`src/rtl/ldo_pkg.sv`:
```
// Shared definitions for the leading-one scanner: FSM encoding and position width helper.
package ldo_pkg;

   typedef enum logic {
      ST_IDLE = 1'b0,
      ST_SCAN = 1'b1
   } state_e;

   // Enough bits to hold every position 0..WIDTH-1 plus the "no bit set" code WIDTH.
   function automatic int pos_w(input int width);
      return $clog2(width + 1);
   endfunction

endpackage

```
`src/rtl/ldo_lzc.sv`:
```
// Combinational leading-one locator, MSB-first positions, built as a binary tree of depth clog2(WIDTH).
module ldo_lzc
   import ldo_pkg::*;
#(
   parameter  int WIDTH = 32,
   localparam int POS_W = pos_w(WIDTH)
) (
   input  logic [WIDTH-1:0] vec,
   output logic [POS_W-1:0] pos,
   output logic [WIDTH-1:0] onehot
);

   localparam int LVL = $clog2(WIDTH);
   localparam int P   = 1 << LVL;

   // Level 0 holds the input in MSB-first order, zero-padded at the LSB end to a power of two.
   // Each tree node reports "any bit set" and the offset of its leading one within its span.
   for (genvar l = 0; l <= LVL; l++) begin : g_lvl
      localparam int N = P >> l;
      logic [N-1:0] v;
      if (l == 0) begin : g_leaf
         for (genvar i = 0; i < N; i++) begin : g_bit
            if (i < WIDTH) begin : g_in
               assign v[i] = vec[WIDTH-1-i];
            end else begin : g_pad
               assign v[i] = 1'b0;
            end
         end
      end else begin : g_node
         logic [N-1:0][l-1:0] p;
         for (genvar n = 0; n < N; n++) begin : g_n
            assign v[n] = g_lvl[l-1].v[2*n] | g_lvl[l-1].v[2*n+1];
            if (l == 1) begin : g_base
               assign p[n] = ~g_lvl[l-1].v[2*n];
            end else begin : g_merge
               assign p[n] = g_lvl[l-1].v[2*n] ? {1'b0, g_lvl[l-1].g_node.p[2*n]}
                                               : {1'b1, g_lvl[l-1].g_node.p[2*n+1]};
            end
         end
      end
   end

   logic           any;
   logic [LVL-1:0] top_p;

   assign any   = g_lvl[LVL].v[0];
   assign top_p = g_lvl[LVL].g_node.p[0];
   assign pos   = any ? POS_W'(top_p) : POS_W'(WIDTH);

   for (genvar j = 0; j < WIDTH; j++) begin : g_oh
      assign onehot[j] = any & (top_p == LVL'(WIDTH - 1 - j));
   end

endmodule

```
`src/rtl/ldo_scan.sv`:
```
// Sequential leading-one scanner: accepts a word, then reports its set bits MSB first, one per beat.
module ldo_scan
   import ldo_pkg::*;
#(
   parameter  int WIDTH = 32,
   localparam int POS_W = pos_w(WIDTH)
) (
   input  logic             clk,
   input  logic             rst,
   input  logic             in_valid,
   output logic             in_ready,
   input  logic [WIDTH-1:0] in_data,
   input  logic             in_first_only,
   output logic             out_valid,
   input  logic             out_ready,
   output logic [POS_W-1:0] out_pos,
   output logic             out_last
);

   // Handshakes: a transfer happens on a rising edge where valid and ready are both high;
   // out_valid never depends on out_ready, and out_pos/out_last hold while stalled.

   state_e           state;
   logic [WIDTH-1:0] residual;
   logic             mode;

   logic [POS_W-1:0] lz_pos;
   logic [WIDTH-1:0] lz_onehot;
   logic [WIDTH-1:0] cleared;
   logic             last_raw;
   logic             out_fire;
   logic             in_fire;

   ldo_lzc #(.WIDTH(WIDTH)) u_lzc (
      .vec    (residual),
      .pos    (lz_pos),
      .onehot (lz_onehot)
   );

   assign cleared   = residual & ~lz_onehot;
   assign last_raw  = (cleared == '0) | mode | (residual == '0);

   assign out_valid = (state == ST_SCAN);
   assign out_pos   = out_valid ? lz_pos : '0;
   assign out_last  = out_valid & last_raw;

   assign out_fire  = out_valid & out_ready;
   assign in_ready  = (state == ST_IDLE) | (out_fire & out_last);
   assign in_fire   = in_valid & in_ready;

   // A word accepted on the final beat reloads in place, so the next word has no idle bubble.
   always_ff @(posedge clk) begin
      if (rst) begin
         state    <= ST_IDLE;
         residual <= '0;
         mode     <= 1'b0;
      end else if (in_fire) begin
         state    <= ST_SCAN;
         residual <= in_data;
         mode     <= in_first_only;
      end else if (out_fire) begin
         residual <= cleared;
         if (out_last) begin
            state <= ST_IDLE;
         end
      end
   end

endmodule

```
`config.mk`:
```
export PLATFORM = asap7
export DESIGN_NAME = ldo_scan
export DESIGN_NICKNAME = d
export VERILOG_FILES = /design/src/rtl/ldo_pkg.sv /design/src/rtl/ldo_lzc.sv /design/src/rtl/ldo_scan.sv
export SDC_FILE = /design/constraint.sdc
export NUM_CORES = 1
export LEC_CHECK = 0
export ABC_CLOCK_PERIOD_IN_PS = 620
export BUFFER_PORTS_ARGS = -buffer_cell BUFx2_ASAP7_75t_R
export CORE_ASPECT_RATIO = 1.2
export CORE_UTILIZATION = 59
export CORNER = TC
export CTS_BUF_LIST = BUFx8_ASAP7_75t_R BUFx16f_ASAP7_75t_R
export DETAILED_ROUTE_END_ITERATION = 10
export PLACE_DENSITY = 0.83
export SYNTH_ARGS = -nofsm -noshare
export SYNTH_HDL_FRONTEND = slang
export SYNTH_HIERARCHICAL = 1
export SYNTH_MINIMUM_KEEP_SIZE = 0
export SYNTH_SLANG_ARGS = --single-unit
```
`constraint.sdc`:
```
# times in ps, capacitances in fF
create_clock -name clk -period 620 [get_ports clk]
set_input_delay 31 -clock clk [delete_from_list [all_inputs] [get_ports clk]]
set_output_delay 31 -clock clk [all_outputs]
set_load 3 [all_outputs]
```
* Word level (Yosys, flattened, before mapping)
Cells that the tools add are included.
** Cells by class
- Equality and inequality tests :: 31
- Multiplexer cells :: 22
- Bitwise gates (word level) :: 89
- Reductions and logical operators :: 6
** Operator list (number)
- 5-bit == test (second input constant) :: 16
- 32-bit zero test :: 2
- 32-bit two-way mux :: 2
- 5-bit by 4-bit == test with 1-bit output (second input constant) :: 8
- 1-bit AND :: 36
- 1-bit OR :: 34
- 32-bit AND :: 1
- 32-bit inverter :: 1
- 5-bit by 3-bit == test with 1-bit output (second input constant) :: 4
- 1-bit inverter :: 17
- 2-bit two-way mux :: 8
- 3-bit two-way mux :: 4
- 6-bit two-way mux :: 2
- 5-bit by 2-bit == test with 1-bit output (second input constant) :: 2
- 4-bit two-way mux :: 2
- 5-bit by 1-bit == test with 1-bit output (second input constant) :: 1
- 5-bit zero test :: 1
- 5-bit two-way mux :: 1
- 2-bit nonzero test :: 2
- 1-bit two-way mux :: 3
- 2-bit AND reduction :: 1
** Storage, ports and cells
- Register bits after elaboration :: 34
- Bits of input ports :: 37
- Output and inout port bits :: 9
- Logic and storage cells :: 151

* Longest topological paths before layout
Gate-level depths: netlist of the first run.
- Depth after elaboration :: 18
- Depth in mapped cells :: 15

* Cells and area by module
Netlist of the first run, hierarchy kept.
** By module, submodules not included
- ldo_scan :: instances 1, cells each 296, area an instance 34.511 um^2
- ldo_lzc :: instances 1, cells each 126, area an instance 11.197 um^2

* Worst setup path before layout of the first run
No wires, ideal clock.
- Path kind :: reg-to-output
- Start :: register residual[29]
- End :: output in_ready
- Data arrival time :: 488.9 ps
- Required time :: 589.0 ps
- Path slack :: 100.1 ps
- Stages on the path, launching flop included :: 15
- Path buffers :: 2
- Path through :: DFFHQNx1 INVx1 OR4x1 NOR2x2 AND3x1 OR2x2 AO22x1 AND3x1 OAI22x1 OR4x1 OR4x1 BUFx6f BUFx6f NAND2x1 AO21x1
** On the way
- Word-level cells in the longest chain between the ends :: 15
** Ends and longest elaborated chain
- start: declaration :: line ldo_scan.sv:24 : logic [WIDTH-1:0] residual;
- start signal: assignment :: line ldo_scan.sv:59 : residual <= in_data;
- start signal: assignment :: line ldo_scan.sv:62 : residual <= cleared;
- 1-bit OR / 1-bit inverter (equally long branches) :: line ldo_lzc.sv:32, ldo_lzc.sv:34
- 1-bit OR / 2-bit two-way mux (equally long branches) :: line ldo_lzc.sv:32, ldo_lzc.sv:36
- 3-bit two-way mux / 1-bit OR (equally long branches) :: line ldo_lzc.sv:36, ldo_lzc.sv:32
- 4-bit two-way mux / 1-bit OR (equally long branches) :: line ldo_lzc.sv:36, ldo_lzc.sv:32
- 5-bit two-way mux :: line ldo_lzc.sv:36 : assign p[n] = g_lvl[l-1].v[2*n] ? {1'b0, g_lvl[l-1].g_node.p[2*n]}
- 5-bit by 4-bit == test with 1-bit output :: line ldo_lzc.sv:51 : assign onehot[j] = any & (top_p == LVL'(WIDTH - 1 - j));
- 1-bit AND (*) :: line ldo_lzc.sv:51
- named net lz_onehot[20] :: line ldo_scan.sv:28 : logic [WIDTH-1:0] lz_onehot;
- 32-bit inverter (*) :: line ldo_scan.sv:40 : assign cleared = residual & ~lz_onehot;
- 32-bit AND (*) :: line ldo_scan.sv:40
- 32-bit zero test (*) :: line ldo_scan.sv:41 : assign last_raw = (cleared == '0) | mode | (residual == '0);
- 1-bit OR (*) (2 in a row) :: line ldo_scan.sv:41
- 1-bit AND (*) :: line ldo_scan.sv:45 : assign out_last = out_valid & last_raw;
- 1-bit AND (*) :: line ldo_scan.sv:48 : assign in_ready = (state == ST_IDLE) | (out_fire & out_last);
- 1-bit OR (*) :: line ldo_scan.sv:48
- end: declaration :: line ldo_scan.sv:11 : output logic in_ready,
Mark *: on every way through the listed nets, which the timed path passes. The rest lies on a longest branch.

* Final worst setup path of the first run
- Start :: register residual[29]
- End :: output out_last
** On the way
- Word-level cells in the longest chain between the ends :: 13
** Ends and longest elaborated chain
- 1-bit OR / 1-bit inverter (equally long branches) :: line ldo_lzc.sv:32, ldo_lzc.sv:34
- 1-bit OR / 2-bit two-way mux (equally long branches) :: line ldo_lzc.sv:32, ldo_lzc.sv:36
- 3-bit two-way mux / 1-bit OR (equally long branches) :: line ldo_lzc.sv:36, ldo_lzc.sv:32
- 4-bit two-way mux / 1-bit OR (equally long branches) :: line ldo_lzc.sv:36, ldo_lzc.sv:32
- 5-bit two-way mux :: line ldo_lzc.sv:36
- 5-bit == test :: line ldo_lzc.sv:51
- 1-bit AND (*) :: line ldo_lzc.sv:51
- named net lz_onehot[10] :: line ldo_scan.sv:28
- 32-bit inverter (*) :: line ldo_scan.sv:40
- 32-bit AND (*) :: line ldo_scan.sv:40
- 32-bit zero test (*) :: line ldo_scan.sv:41
- 1-bit OR (*) (2 in a row) :: line ldo_scan.sv:41
- 1-bit AND (*) :: line ldo_scan.sv:45
- end: declaration :: line ldo_scan.sv:17 : output logic out_last
Marks and branches as above.

==> impl_results.md, run 1 <==
* Layout net count at 489
* Final non-filler cell total at 523
* Slew Viols, Final at 0
* Post-synthesis simple-gate area fraction at 32.06%
* Worst hold endpoint: residual[29]$_SDFFE_PP0P_
* CP max stage cell: DFFHQNx1
* Syn_nets at 459
* Port Buffers at 45
* Root buf cell: BUFx8
* Post-CTS setup repair buffer count at 0
* Syn Area/Cell at 0.1083 µm²
* Compound-Gate Fraction of Synth Area at 35.98%
* Worst hold path cell count at 2
* Leakage Power at 41.02 nW
* Final Hold Vio Count at 0
* ANT nets after route at 0
* GRT Util Overall at 10.67%
* Remaining DRCs at 0
* Die area at 116.8 µm²
* Delay-heaviest family, CP: simple AND/OR/NAND/NOR gates
* Layout fillers at 423
* Share of layout cells above drive strength 1 at 28.26%
* Die height at 11.64 µm
* Placeable Area at 75.52 µm²
* Commonest cells after routing, fill and taps aside: 77 x NOR2x1, 54 x INVx1, 45 x BUFx2, 42 x AO21x1, 39 x AND2x2
* Largest family of logic cells by synthesized area: compound AO/OA/AOI/OAI gates
* Hold WC Path Type: input pin to register
* Xor/xnor share of the synthesized area at 0%
* Seq pwr share at 31.8%
* CP Capture Type: primary output
* Initial Utilization at 60.52%
* Synthesized flop and latch total at 34
* CTS tree: built
* Pre-antenna DRT Iters at 3
* R2R Path End: residual[1]$_SDFFE_PP0P_
* Final GP Congestion at 0.5961
* Clk Latency, worst-skew pair at 48 ps
* Post-synthesis sequential area ratio at 21.69%
* DP HPWL at 741.7 µm
* Combinational share of power at 46.9%
* Drt via density at 7.377
* Ys Warns at 33
* Tcrit/Tclk final at 97.00%
* Status: finished, final reports clean
* PwrDens at 4935 nW/µm²
* Vias at 3858
* Worst-path maximum fanout at 10
* Hold wc startpoint: in_data[29]
* N_diodes at 0
* Critical-path cell list: INVx1, OR4x2, NOR2x2, AND3x1, OR2x2, AO32x2, AND2x2, OAI22x1, OR4x1, OR4x1, NAND2x1, AND2x2, BUFx2
* Commonest non-fill, non-tap cell in the layout: NOR2x1
* Global-route wire length before repair at 1.639 mm
* Final setup viols at 0
* Clk pwr share at 21.2%
* Mapped Area at 45.71 µm²
* Relative slew margins at 29.88%
* WS Path Type: register to primary output
* Row cnt at 35
* DIE WIDTH at 10.03 µm
* Cell variety after synth at 29
* Gate Count Post-Synth at 422
* Deepest clock path buffer count at 2
* Clock sinks at 34
* Post-Route WL at 1.008 mm
* Skew final at 2.800 ps
* Min cycle time layout at 601.4 ps
* Congestion Overflow GR at 0
* Critical path buffers and inverters at 2
* Max Clock Freq at 1.663 GHz
* Largest net degree at the start of global routing at 36
* Io pins at 46
* Setup TNS at 0 ps
* Arrival time worst endpoint at 570 ps
* Max cap viols at 0
* Worst reg-to-reg setup slack at 46 ps
* Sw Share at 39.12%
* Data required time of the worst path at 589 ps
* Wire per inst at 1.927 µm
* Internal power at 150.7 µW
* Reg2reg path depth at 13
* Worst-Margin Slew at 224.4 ps
* CTS Buf Count at 5
* Area grow syn2layout at 9.793%
* Vias in the first global route at 3629
* Clk slew on worst S/H paths at 17 ps
* Startpoint types: register
* Psw at 96.89 µW
* Post-synthesis adder-cell area fraction at 0%
* FF-to-FF Start: residual[29]$_SDFFE_PP0P_
* Htree depth at 2
* Drt first-iter violations at 80
* CP max stage delay at 65 ps
* Finished Core Util at 66.45%
* RSZ-0062 raised after global routing: no
* Dpl cells at 515
* Peak supply drop at 1.342 mV
-- registers in the layout (all words and copies together) (netlist names) --
name / cells
mode: 1
residual: 32
out_valid: 1
-- metal layers --
| metal | part of all wire, % | wire length, µm | vias up | track usage (%) |
|---|---|---|---|---|
| M7 | 0 | 0 | - | 0 |
| M2 | 35 | 355 | 2062 | 22.83 |
| M5 | 2.6 | 26 | 0 | 2.292 |
| M4 | 8.8 | 89 | 27 | 2.535 |
| M3 | 53 | 537 | 239 | 23.60 |
| M1 | - | - | 1530 | - |
| M6 | 0 | 0 | 0 | 0 |
-- worst register-to-register path, delay by kind of cell (launching register included) --
family,cells,stage delay [ps]
and+or+nand+nor,7,290
AOI/OAI and AO/OA,4,134
buffers and inverters,2,79
DFF,1,65
-- power by group through the flow --
stage                     registers [mW]  logic (mW)  clock network (mW)
after floorplan                   0.0798      0.0992                   0
after global placement            0.0807       0.112                   0
after detailed placement          0.0808       0.113                   0
after CTS                         0.0789       0.114              0.0526
after global routing              0.0791       0.121              0.0543
final                             0.0789       0.116              0.0526
-- metrics by stage --
stage,worst slack [ps],cell area (µm²),power [mW],hold slack [ps]
finish,18.58,50.18,0.2476,5.011
global route,6.720,50.18,0.2540,5.272
CTS,9.113,50.16,0.2453,6.020
detailed placement,37.09,49.12,0.1941,58.18
global placement,40.76,49.12,0.1929,58.04
floorplan,100.1,45.71,0.1790,41.41
-- worst max-delay path by stage --
stage / from / end / slack, ps / cells after the start
after global routing: residual[29]$_SDFFE_PP0P_ / out_last / 7 / 13
after global placement: residual[29]$_SDFFE_PP0P_ / residual[28]$_SDFFE_PP0P_ / 41 / 13
after detailed placement: residual[29]$_SDFFE_PP0P_ / residual[13]$_SDFFE_PP0P_ / 37 / 13
after floorplan: residual[29]$_SDFFE_PP0P_ / in_ready / 100 / 14
final: residual[29]$_SDFFE_PP0P_ / out_last / 19 / 13
after CTS: residual[29]$_SDFFE_PP0P_ / out_last / 9 / 13
-- cell usage after synthesis --
master    count  share of area [%]
OR4x1        13                2.9
AND2x2       39                7.5
NAND2x1       6                1.1
OR3x1         1               0.19
OA21x2        4               0.89
AO21x1       43                8.2
AOI221x1      1               0.45
AOI211x1      3                1.1
NOR2x1       77                 15
OAI22x1      16                5.1
AO32x1       24                6.1
AND3x1       12                2.3
BUFx6f        4                1.3
AO221x1       3               0.96
OR5x1         1               0.26
BUFx2        16                2.6
AND4x1        1               0.22
INVx2         1               0.13
OAI21x1      32                8.2
AOI21x1       6                1.5
AND3x2        1               0.22
AO32x2        9                2.6
DFFHQNx1     34                 22
OR2x2        12                2.3
AO22x1        1               0.29
INVx1        52                5.0
NOR2x2        1               0.32
OA211x2       2               0.51
BUFx3         7                1.3
-- kinds of logic (layout without fill, tap and decap cells) --
| logic type | count (synthesis) | in the layout |
|---|---|---|
| AO/OA/AOI/OAI | 144 | 144 |
| AND/OR/NAND/NOR | 164 | 164 |
| flip-flops | 34 | 34 |
| buffers and inverters | 80 | 111 |
-- what timing repair did --
action	4_1_cts	5_1_grt
resized for setup	0	2
hold buffers	0	0
endpoints found under the setup margin	0	2
-- final cells by class --
| cell class | count | area [µm²] | share of cell area, % |
|---|---|---|---|
| clock inverters | 3 | 0.1604 | 0.3196 |
| clock buffers | 5 | 0.8748 | 1.743 |
| well taps | 70 | 2.041 | 4.067 |
| multi-input cells | 308 | 31.14 | 62.06 |
| inverters | 53 | 2.333 | 4.648 |
| flip-flops and latches | 34 | 9.914 | 19.76 |
| repair buffers | 50 | 3.718 | 7.408 |
Note: power is estimated with default switching activity, not from simulation.
==> inputs of run 2 (changes only) <==
--- a/config.mk
+++ b/config.mk
@@ -10,7 +10,7 @@
 export CORE_ASPECT_RATIO = 1.2
 export CORE_UTILIZATION = 59
 export CORNER = TC
-export CTS_BUF_LIST = BUFx8_ASAP7_75t_R BUFx16f_ASAP7_75t_R
+export CTS_CLUSTER_DIAMETER = 30
 export DETAILED_ROUTE_END_ITERATION = 10
 export PLACE_DENSITY = 0.83
 export SYNTH_ARGS = -nofsm -noshare
==> run 2 against run 1 <==
  * Total power down 5.9%
  * Flip-flop and latch count stayed put
  * Register-to-register slack improved by 6 ps
  * Non-clock buffer count up 34
  * Combinational power rose by 3%
  * Sequential share of layout area decreased by 0.79 points
  * Clock skew increased by 2.9 ps
  * Clock-buffer cell count rose by 2
  * Cell count rose by 6.5%
==> impl_results.md, run 2 (synthesis results as in run 1) <==
* Status: finished, final reports clean (unchanged)
* Post-Route WL at 1.012 mm (was 1.008 mm)
* Clk slew on worst S/H paths at 36 ps (was 17 ps)
* CTS Buf Count at 5 (unchanged)
* Finished Core Util at 69.21% (was 66.45%)
* Arrival time worst endpoint at 571 ps (was 570 ps)
* CP Capture Type: primary output (unchanged)
* PwrDens at 4456 nW/µm² (was 4935 nW/µm²)
* Dpl cells at 515 (unchanged)
* M4 WL at 87 µm (was 89 µm)
* Vias at 3979 (was 3858)
* Hold WC Path Type: input pin to register (unchanged)
* Peak supply drop at 1.110 mV (was 1.342 mV)
* Min cycle time layout at 602.0 ps (was 601.4 ps)
* Post-route M2 wirelength at 360 µm (was 355 µm)
* Drt first-iter violations at 69 (was 80)
* Wire per inst at 1.817 µm (was 1.927 µm)
* ANT nets after route at 0 (unchanged)
* Deepest clock path buffer count at 2 (unchanged)
* R2R Path End: residual[1]$_SDFFE_PP0P_ (unchanged)
* Vias in the first global route at 3773 (was 3629)
* Congestion Overflow GR at 0 (unchanged)
* Commonest cells after routing, fill and taps aside: 83 x BUFx2, 77 x NOR2x1, 52 x INVx1, 42 x AO21x1, 39 x AND2x2 (was 77 x NOR2x1, 54 x INVx1, 45 x BUFx2, 42 x AO21x1, 39 x AND2x2)
* M3 wire length at 540 µm (was 537 µm)
* Die height at 11.64 µm (unchanged)
* Worst-Margin Slew at 222.6 ps (was 224.4 ps)
* Data required time of the worst path at 589 ps (about the same)
* Layout net count at 523 (was 489)
* Share of layout cells above drive strength 1 at 33.88% (was 28.26%)
* Dpl ws at 37.09 ps (unchanged)
* Worst hold endpoint: out_valid$_SDFFE_PP0P_ (was residual[29]$_SDFFE_PP0P_)
* Relative slew margins at 30.44% (was 29.88%)
* Placeable Area at 75.52 µm² (unchanged)
* Clk Latency, worst-skew pair at 54 ps (was 48 ps)
* Clock sinks at 34 (unchanged)
* CTS tree: built (unchanged)
* Largest net degree at the start of global routing at 36 (unchanged)
* Die area at 116.8 µm² (unchanged)
* Pre-antenna DRT Iters at 4 (was 3)
* Reg2reg path depth at 13 (unchanged)
* DP HPWL at 741.7 µm (unchanged)
* Root buf cell: BUFx2 (was BUFx8)
* Final Hold Vio Count at 0 (unchanged)
* Final GP Congestion at 0.5961 (unchanged)
* Worst hold path cell count at 3 (was 2)
* Remaining DRCs at 0 (unchanged)
* GRT Util Overall at 10.74% (was 10.67%)
* Row cnt at 35 (unchanged)
* Final non-filler cell total at 557 (was 523)
* Final setup viols at 0 (unchanged)
* Max Clock Freq at 1.661 GHz (was 1.663 GHz)
* Layout fillers at 426 (was 423)
* Tcrit/Tclk final at 97.10% (was 97.00%)
* Setup TNS at 0 ps (unchanged)
* FF-to-FF Start: residual[26]$_SDFFE_PP0P_ (was residual[29]$_SDFFE_PP0P_)
* N_diodes at 0 (unchanged)
* WS Path Type: register to primary output (unchanged)
* Initial Utilization at 60.52% (unchanged)
* Port Buffers at 45 (unchanged)
* Global-route wire length before repair at 1.656 mm (was 1.639 mm)
* Skew final at 5.720 ps (was 2.800 ps)
* RSZ-0062 raised after global routing: no (unchanged)
* Area grow syn2layout at 14.35% (was 9.793%)
* Drt via density at 7.144 (was 7.377)
* DIE WIDTH at 10.03 µm (unchanged)
* Htree depth at 2 (unchanged)
* Max cap viols at 0 (unchanged)
* Startpoint types: register (unchanged)
* Max reg flops at 32 (unchanged)
* Slew Viols, Final at 0 (unchanged)
* Io pins at 46 (unchanged)
* Hold wc startpoint: out_ready (was in_data[29])
* Worst-path maximum fanout at 7 (was 10)
* Hold Slack at 10.56 ps (was 5.011 ps)
* Worst reg-to-reg setup slack at 52 ps (was 46 ps)
* PnR worst setup slack at 18.00 ps (was 18.58 ps)
* Commonest non-fill, non-tap cell in the layout: BUFx2 (was NOR2x1)
* Leakage Power at 42.89 nW (was 41.02 nW)
* Biggest register: residual (unchanged)
-- run 2: cell types whose count changed in the layout (fill, tap and decap cells not counted) --
cell	delta
OR4x2	+1
BUFx2	+38
BUFx8	-5
BUFx3	+3
OR4x1	-1
INVx1	-2
-- run 2: what timing repair did --
item	CTS	global route
hold buffers	26	5
setup buffers	0	3
gates resized for setup	1	2
setup endpoints to repair	2	2
gates cloned	0	0
endpoints found under the hold margin	26	5
-- run 2: layout make-up --
| cell class | count | area [µm²] | area share (%) |
|---|---|---|---|
| flip-flops and latches | 34 | 9.914 | 18.97 |
| inverters | 53 | 2.333 | 4.463 |
| clock inverters | 1 | 0.07290 | 0.1395 |
| well taps | 70 | 2.041 | 3.905 |
| multi-input cells | 308 | 31.16 | 59.61 |
| repair buffers | 84 | 6.240 | 11.94 |
| clock buffers | 7 | 0.5103 | 0.9763 |
-- run 2: per-layer routing --
metal	vias up	part of all wire, %	global-route usage (%)
M1	1598	-	-
M5	0	2.3	2.328
M4	29	8.6	2.641
M6	0	0	0
M7	-	0	0
M2	2121	36	22.82
M3	231	53	23.84
-- run 2: worst max path at each step --
stage	from	to	slack, ps	cells after the start
finish	residual[26]$_SDFFE_PP0P_	out_last	18	13
global route	residual[21]$_SDFFE_PP0P_	out_last	5	13
CTS	residual[29]$_SDFFE_PP0P_	out_last	2	13
detailed placement	residual[29]$_SDFFE_PP0P_	residual[13]$_SDFFE_PP0P_	37	13
global placement	residual[29]$_SDFFE_PP0P_	residual[28]$_SDFFE_PP0P_	41	13
floorplan	residual[29]$_SDFFE_PP0P_	in_ready	100	14
-- run 2: stage by stage --
step	total power [mW]	cell area, µm²
after floorplan	0.1790	45.71
after global placement	0.1929	49.12
after detailed placement	0.1941	49.12
after CTS	0.2293	51.61
after global routing	0.2395	52.27
final	0.2329	52.27
-- run 2: power breakdown --
group	internal, mW	total, mW	switching [mW]
logic	0.0527	0.120	0.0673
registers	0.0717	0.0779	0.00618
clock network	0.0120	0.0351	0.0231
total	0.136	0.233	0.0965
-- run 2: critical path, stage by stage (launching register included) --
cell and delay, ps:
DFFHQNx1 71, INVx1 20, OR4x1 51, OA211x2 44
OA211x2 34, OR2x2 32, AOI21x1 30, AND3x1 43
OAI22x1 17, OR4x1 40, OR4x1 53, NAND2x1 29
AND2x2 26, BUFx2 22
==> inputs of run 3 (changes only) <==
--- a/config.mk
+++ b/config.mk
@@ -8,11 +8,12 @@
 export ABC_CLOCK_PERIOD_IN_PS = 620
 export BUFFER_PORTS_ARGS = -buffer_cell BUFx2_ASAP7_75t_R
 export CORE_ASPECT_RATIO = 1.2
-export CORE_UTILIZATION = 59
+export CORE_UTILIZATION = 39
 export CORNER = TC
 export CTS_CLUSTER_DIAMETER = 30
+export CTS_CLUSTER_SIZE = 25
 export DETAILED_ROUTE_END_ITERATION = 10
-export PLACE_DENSITY = 0.83
+export PLACE_DENSITY_LB_ADDON = 0.3
 export SYNTH_ARGS = -nofsm -noshare
 export SYNTH_HDL_FRONTEND = slang
 export SYNTH_HIERARCHICAL = 1
==> run 3 against run 2 <==
  * Fmax is 0.36% higher
  * Worst hold slack better by 1.9 ps
  * Setup slack better by 2.2 ps
  * Non-clock buffer count is 1 lower
  * Wire length is 8.8% higher
  * Critical path depth stayed put
  * Clock skew is 1.9 ps lower
  * Cell count is 2.5% higher
  * Global-route usage is 2.5 points lower
  * Combinational power hardly changed
  * Core utilization is 23 points lower
  * Flip-flop and latch count stayed put
==> impl_results.md, run 3 (synthesis results as in run 1) <==
* Status: finished, final reports clean (unchanged)
* Placeable Area at 114.1 µm² (was 75.52 µm²)
* Global-route wire length before repair at 1.751 mm (was 1.656 mm)
* Wire per inst at 1.928 µm (was 1.817 µm)
* Initial Utilization at 40.06% (was 60.52%)
* Io pins at 46 (unchanged)
* Layout fillers at 661 (was 426)
* Row cnt at 43 (was 35)
* Worst-Margin Slew at 235.3 ps (was 222.6 ps)
* Multi-input combinational cell area at 31.14 µm² (was 31.16 µm²)
* CTS Buf Count at 5 (unchanged)
* Vias at 3948 (was 3979)
* ANT nets after route at 0 (unchanged)
* CTS tree: built (unchanged)
* Layout net count at 522 (was 523)
* Max reg flops at 32 (unchanged)
* Final setup viols at 0 (unchanged)
* Data required time of the worst path at 589 ps (about the same)
* Commonest cells after routing, fill and taps aside: 78 x BUFx2, 77 x NOR2x1, 51 x INVx1, 42 x AO21x1, 39 x AND2x2 (was 83 x BUFx2, 77 x NOR2x1, 52 x INVx1, 42 x AO21x1, 39 x AND2x2)
* Register Area at 9.914 µm² (unchanged)
* WS Path Type: register to primary output (unchanged)
* Die height at 13.86 µm (was 11.64 µm)
* Final GP Congestion at 0.6156 (was 0.5961)
* Remaining DRCs at 0 (unchanged)
* Port Buffers at 45 (unchanged)
* Share of layout cells above drive strength 1 at 33.61% (was 33.88%)
* Drt first-iter violations at 94 (was 69)
* DP HPWL at 811.6 µm (was 741.7 µm)
* Arrival time worst endpoint at 569 ps (was 571 ps)
* Htree depth at 2 (unchanged)
* PwrDens at 4508 nW/µm² (was 4456 nW/µm²)
* Hold WC Path Type: input pin to register (unchanged)
* GRT Util Overall at 8.253% (was 10.74%)
* Post-route M2 wirelength at 429 µm (was 360 µm)
* Peak supply drop at 1.339 mV (was 1.110 mV)
* M3 wire length at 557 µm (was 540 µm)
* Clock sinks at 34 (unchanged)
* Commonest non-fill, non-tap cell in the layout: BUFx2 (unchanged)
* Pre-antenna DRT Iters at 4 (unchanged)
* Min cycle time layout at 599.8 ps (was 602.0 ps)
* RSZ-0062 raised after global routing: no (unchanged)
* Largest net degree at the start of global routing at 36 (unchanged)
* Relative slew margins at 26.48% (was 30.44%)
* Worst-path maximum fanout at 10 (was 7)
* Biggest register: residual (unchanged)
* Final Hold Vio Count at 0 (unchanged)
* Congestion Overflow GR at 0 (unchanged)
* Die area at 164.7 µm² (was 116.8 µm²)
* Clk Latency, worst-skew pair at 56 ps (was 54 ps)
* Drt via density at 6.914 (was 7.144)
* Max Clock Freq at 1.667 GHz (was 1.661 GHz)
* M4 WL at 70 µm (was 87 µm)
* Clk slew on worst S/H paths at 23 ps (was 36 ps)
* Startpoint types: register (unchanged)
* Area grow syn2layout at 15.34% (was 14.35%)
* Vias in the first global route at 3680 (was 3773)
* Post-Route WL at 1.101 mm (was 1.012 mm)
* DIE WIDTH at 11.88 µm (was 10.03 µm)
* Root buf cell: BUFx4 (was BUFx2)
* Setup TNS at 0 ps (unchanged)
* Skew final at 3.842 ps (was 5.720 ps)
* Hold Slack at 12.43 ps (was 10.56 ps)
* Max cap viols at 0 (unchanged)
* CP Capture Type: primary output (unchanged)
* Leakage Power at 42.96 nW (was 42.89 nW)
* Tcrit/Tclk final at 96.75% (was 97.10%)
* Deepest clock path buffer count at 2 (unchanged)
* N_diodes at 0 (unchanged)
* Slew Viols, Final at 0 (unchanged)
==> run 3: cell types whose count changed in the layout (fill, tap and decap cells not counted), sizes merged <==
cell / change
BUF: -1
INV: -1
==> run 3: power by group <==
part / internal [mW] / switching, mW / total, mW
sequential: 0.0719 / 0.00630 / 0.0782
combinational: 0.0523 / 0.0670 / 0.119
clock: 0.0178 / 0.0224 / 0.0401
==> run 3: worst paths after layout <==
kind                                                 from  slack (ps)  depth (start not counted)                        end
worst max-delay path            residual[30]$_SDFFE_PP0P_          20                         13                   out_last
worst min-delay path                          in_data[29]          12                          3  residual[29]$_SDFFE_PP0P_
worst max register to register  residual[30]$_SDFFE_PP0P_          66                         13  residual[26]$_SDFFE_PP0P_
worst min register to register     out_valid$_SDFFE_PP0P_          78                          1     out_valid$_SDFFE_PP0P_
==> run 3: worst max-delay path, stage by stage, from the launching register on <==
cell	delay [ps]
DFFHQNx1	67
INVx1	23
OR4x2	60
NOR2x2	29
AND3x1	35
OR2x2	30
AO22x1	43
AND3x1	43
OAI22x1	16
OR4x1	39
OR4x1	50
NAND2x1	27
AND2x2	25
BUFx2	22
==> run 3: repair_timing <==
item / in CTS / in global routing
hold buffers: 25 / 6
hold endpoints to repair: 25 / 6
setup buffers: 0 / 2
setup endpoints to repair: 0 / 2
resized for setup: 0 / 3
==> run 3: metal layers <==
metal / track usage, % / part of all wire [%] / up-vias
M1: - / - / 1595
M7: 0 / 0 / -
M5: 2.844 / 3.8 / 0
M4: 1.685 / 6.4 / 38
M3: 17.35 / 51 / 194
M2: 18.09 / 39 / 2121
M6: 0 / 0 / 0
==> run 3: through the flow <==
stage               cells  setup WS, ps  power, mW  util [%]  cell area (µm²)
global placement      531         74.08     0.1939     43.46            49.59
global route          571         4.571     0.2461     46.21            52.72
detailed placement    531         64.61     0.1950     43.46            49.59
floorplan             422         100.1     0.1790         -            45.71
CTS                   563         9.497     0.2363     45.63            52.07
finish                571         20.17     0.2377     46.21            52.72
==> run 3: area by class of cell <==
class | count | share of cell area, %
repair buffers | 83 | 11.67
inverters | 53 | 4.452
multi-input cells | 308 | 59.07
flip-flops and latches | 34 | 18.81
well taps | 86 | 4.757
clock buffers | 7 | 1.244
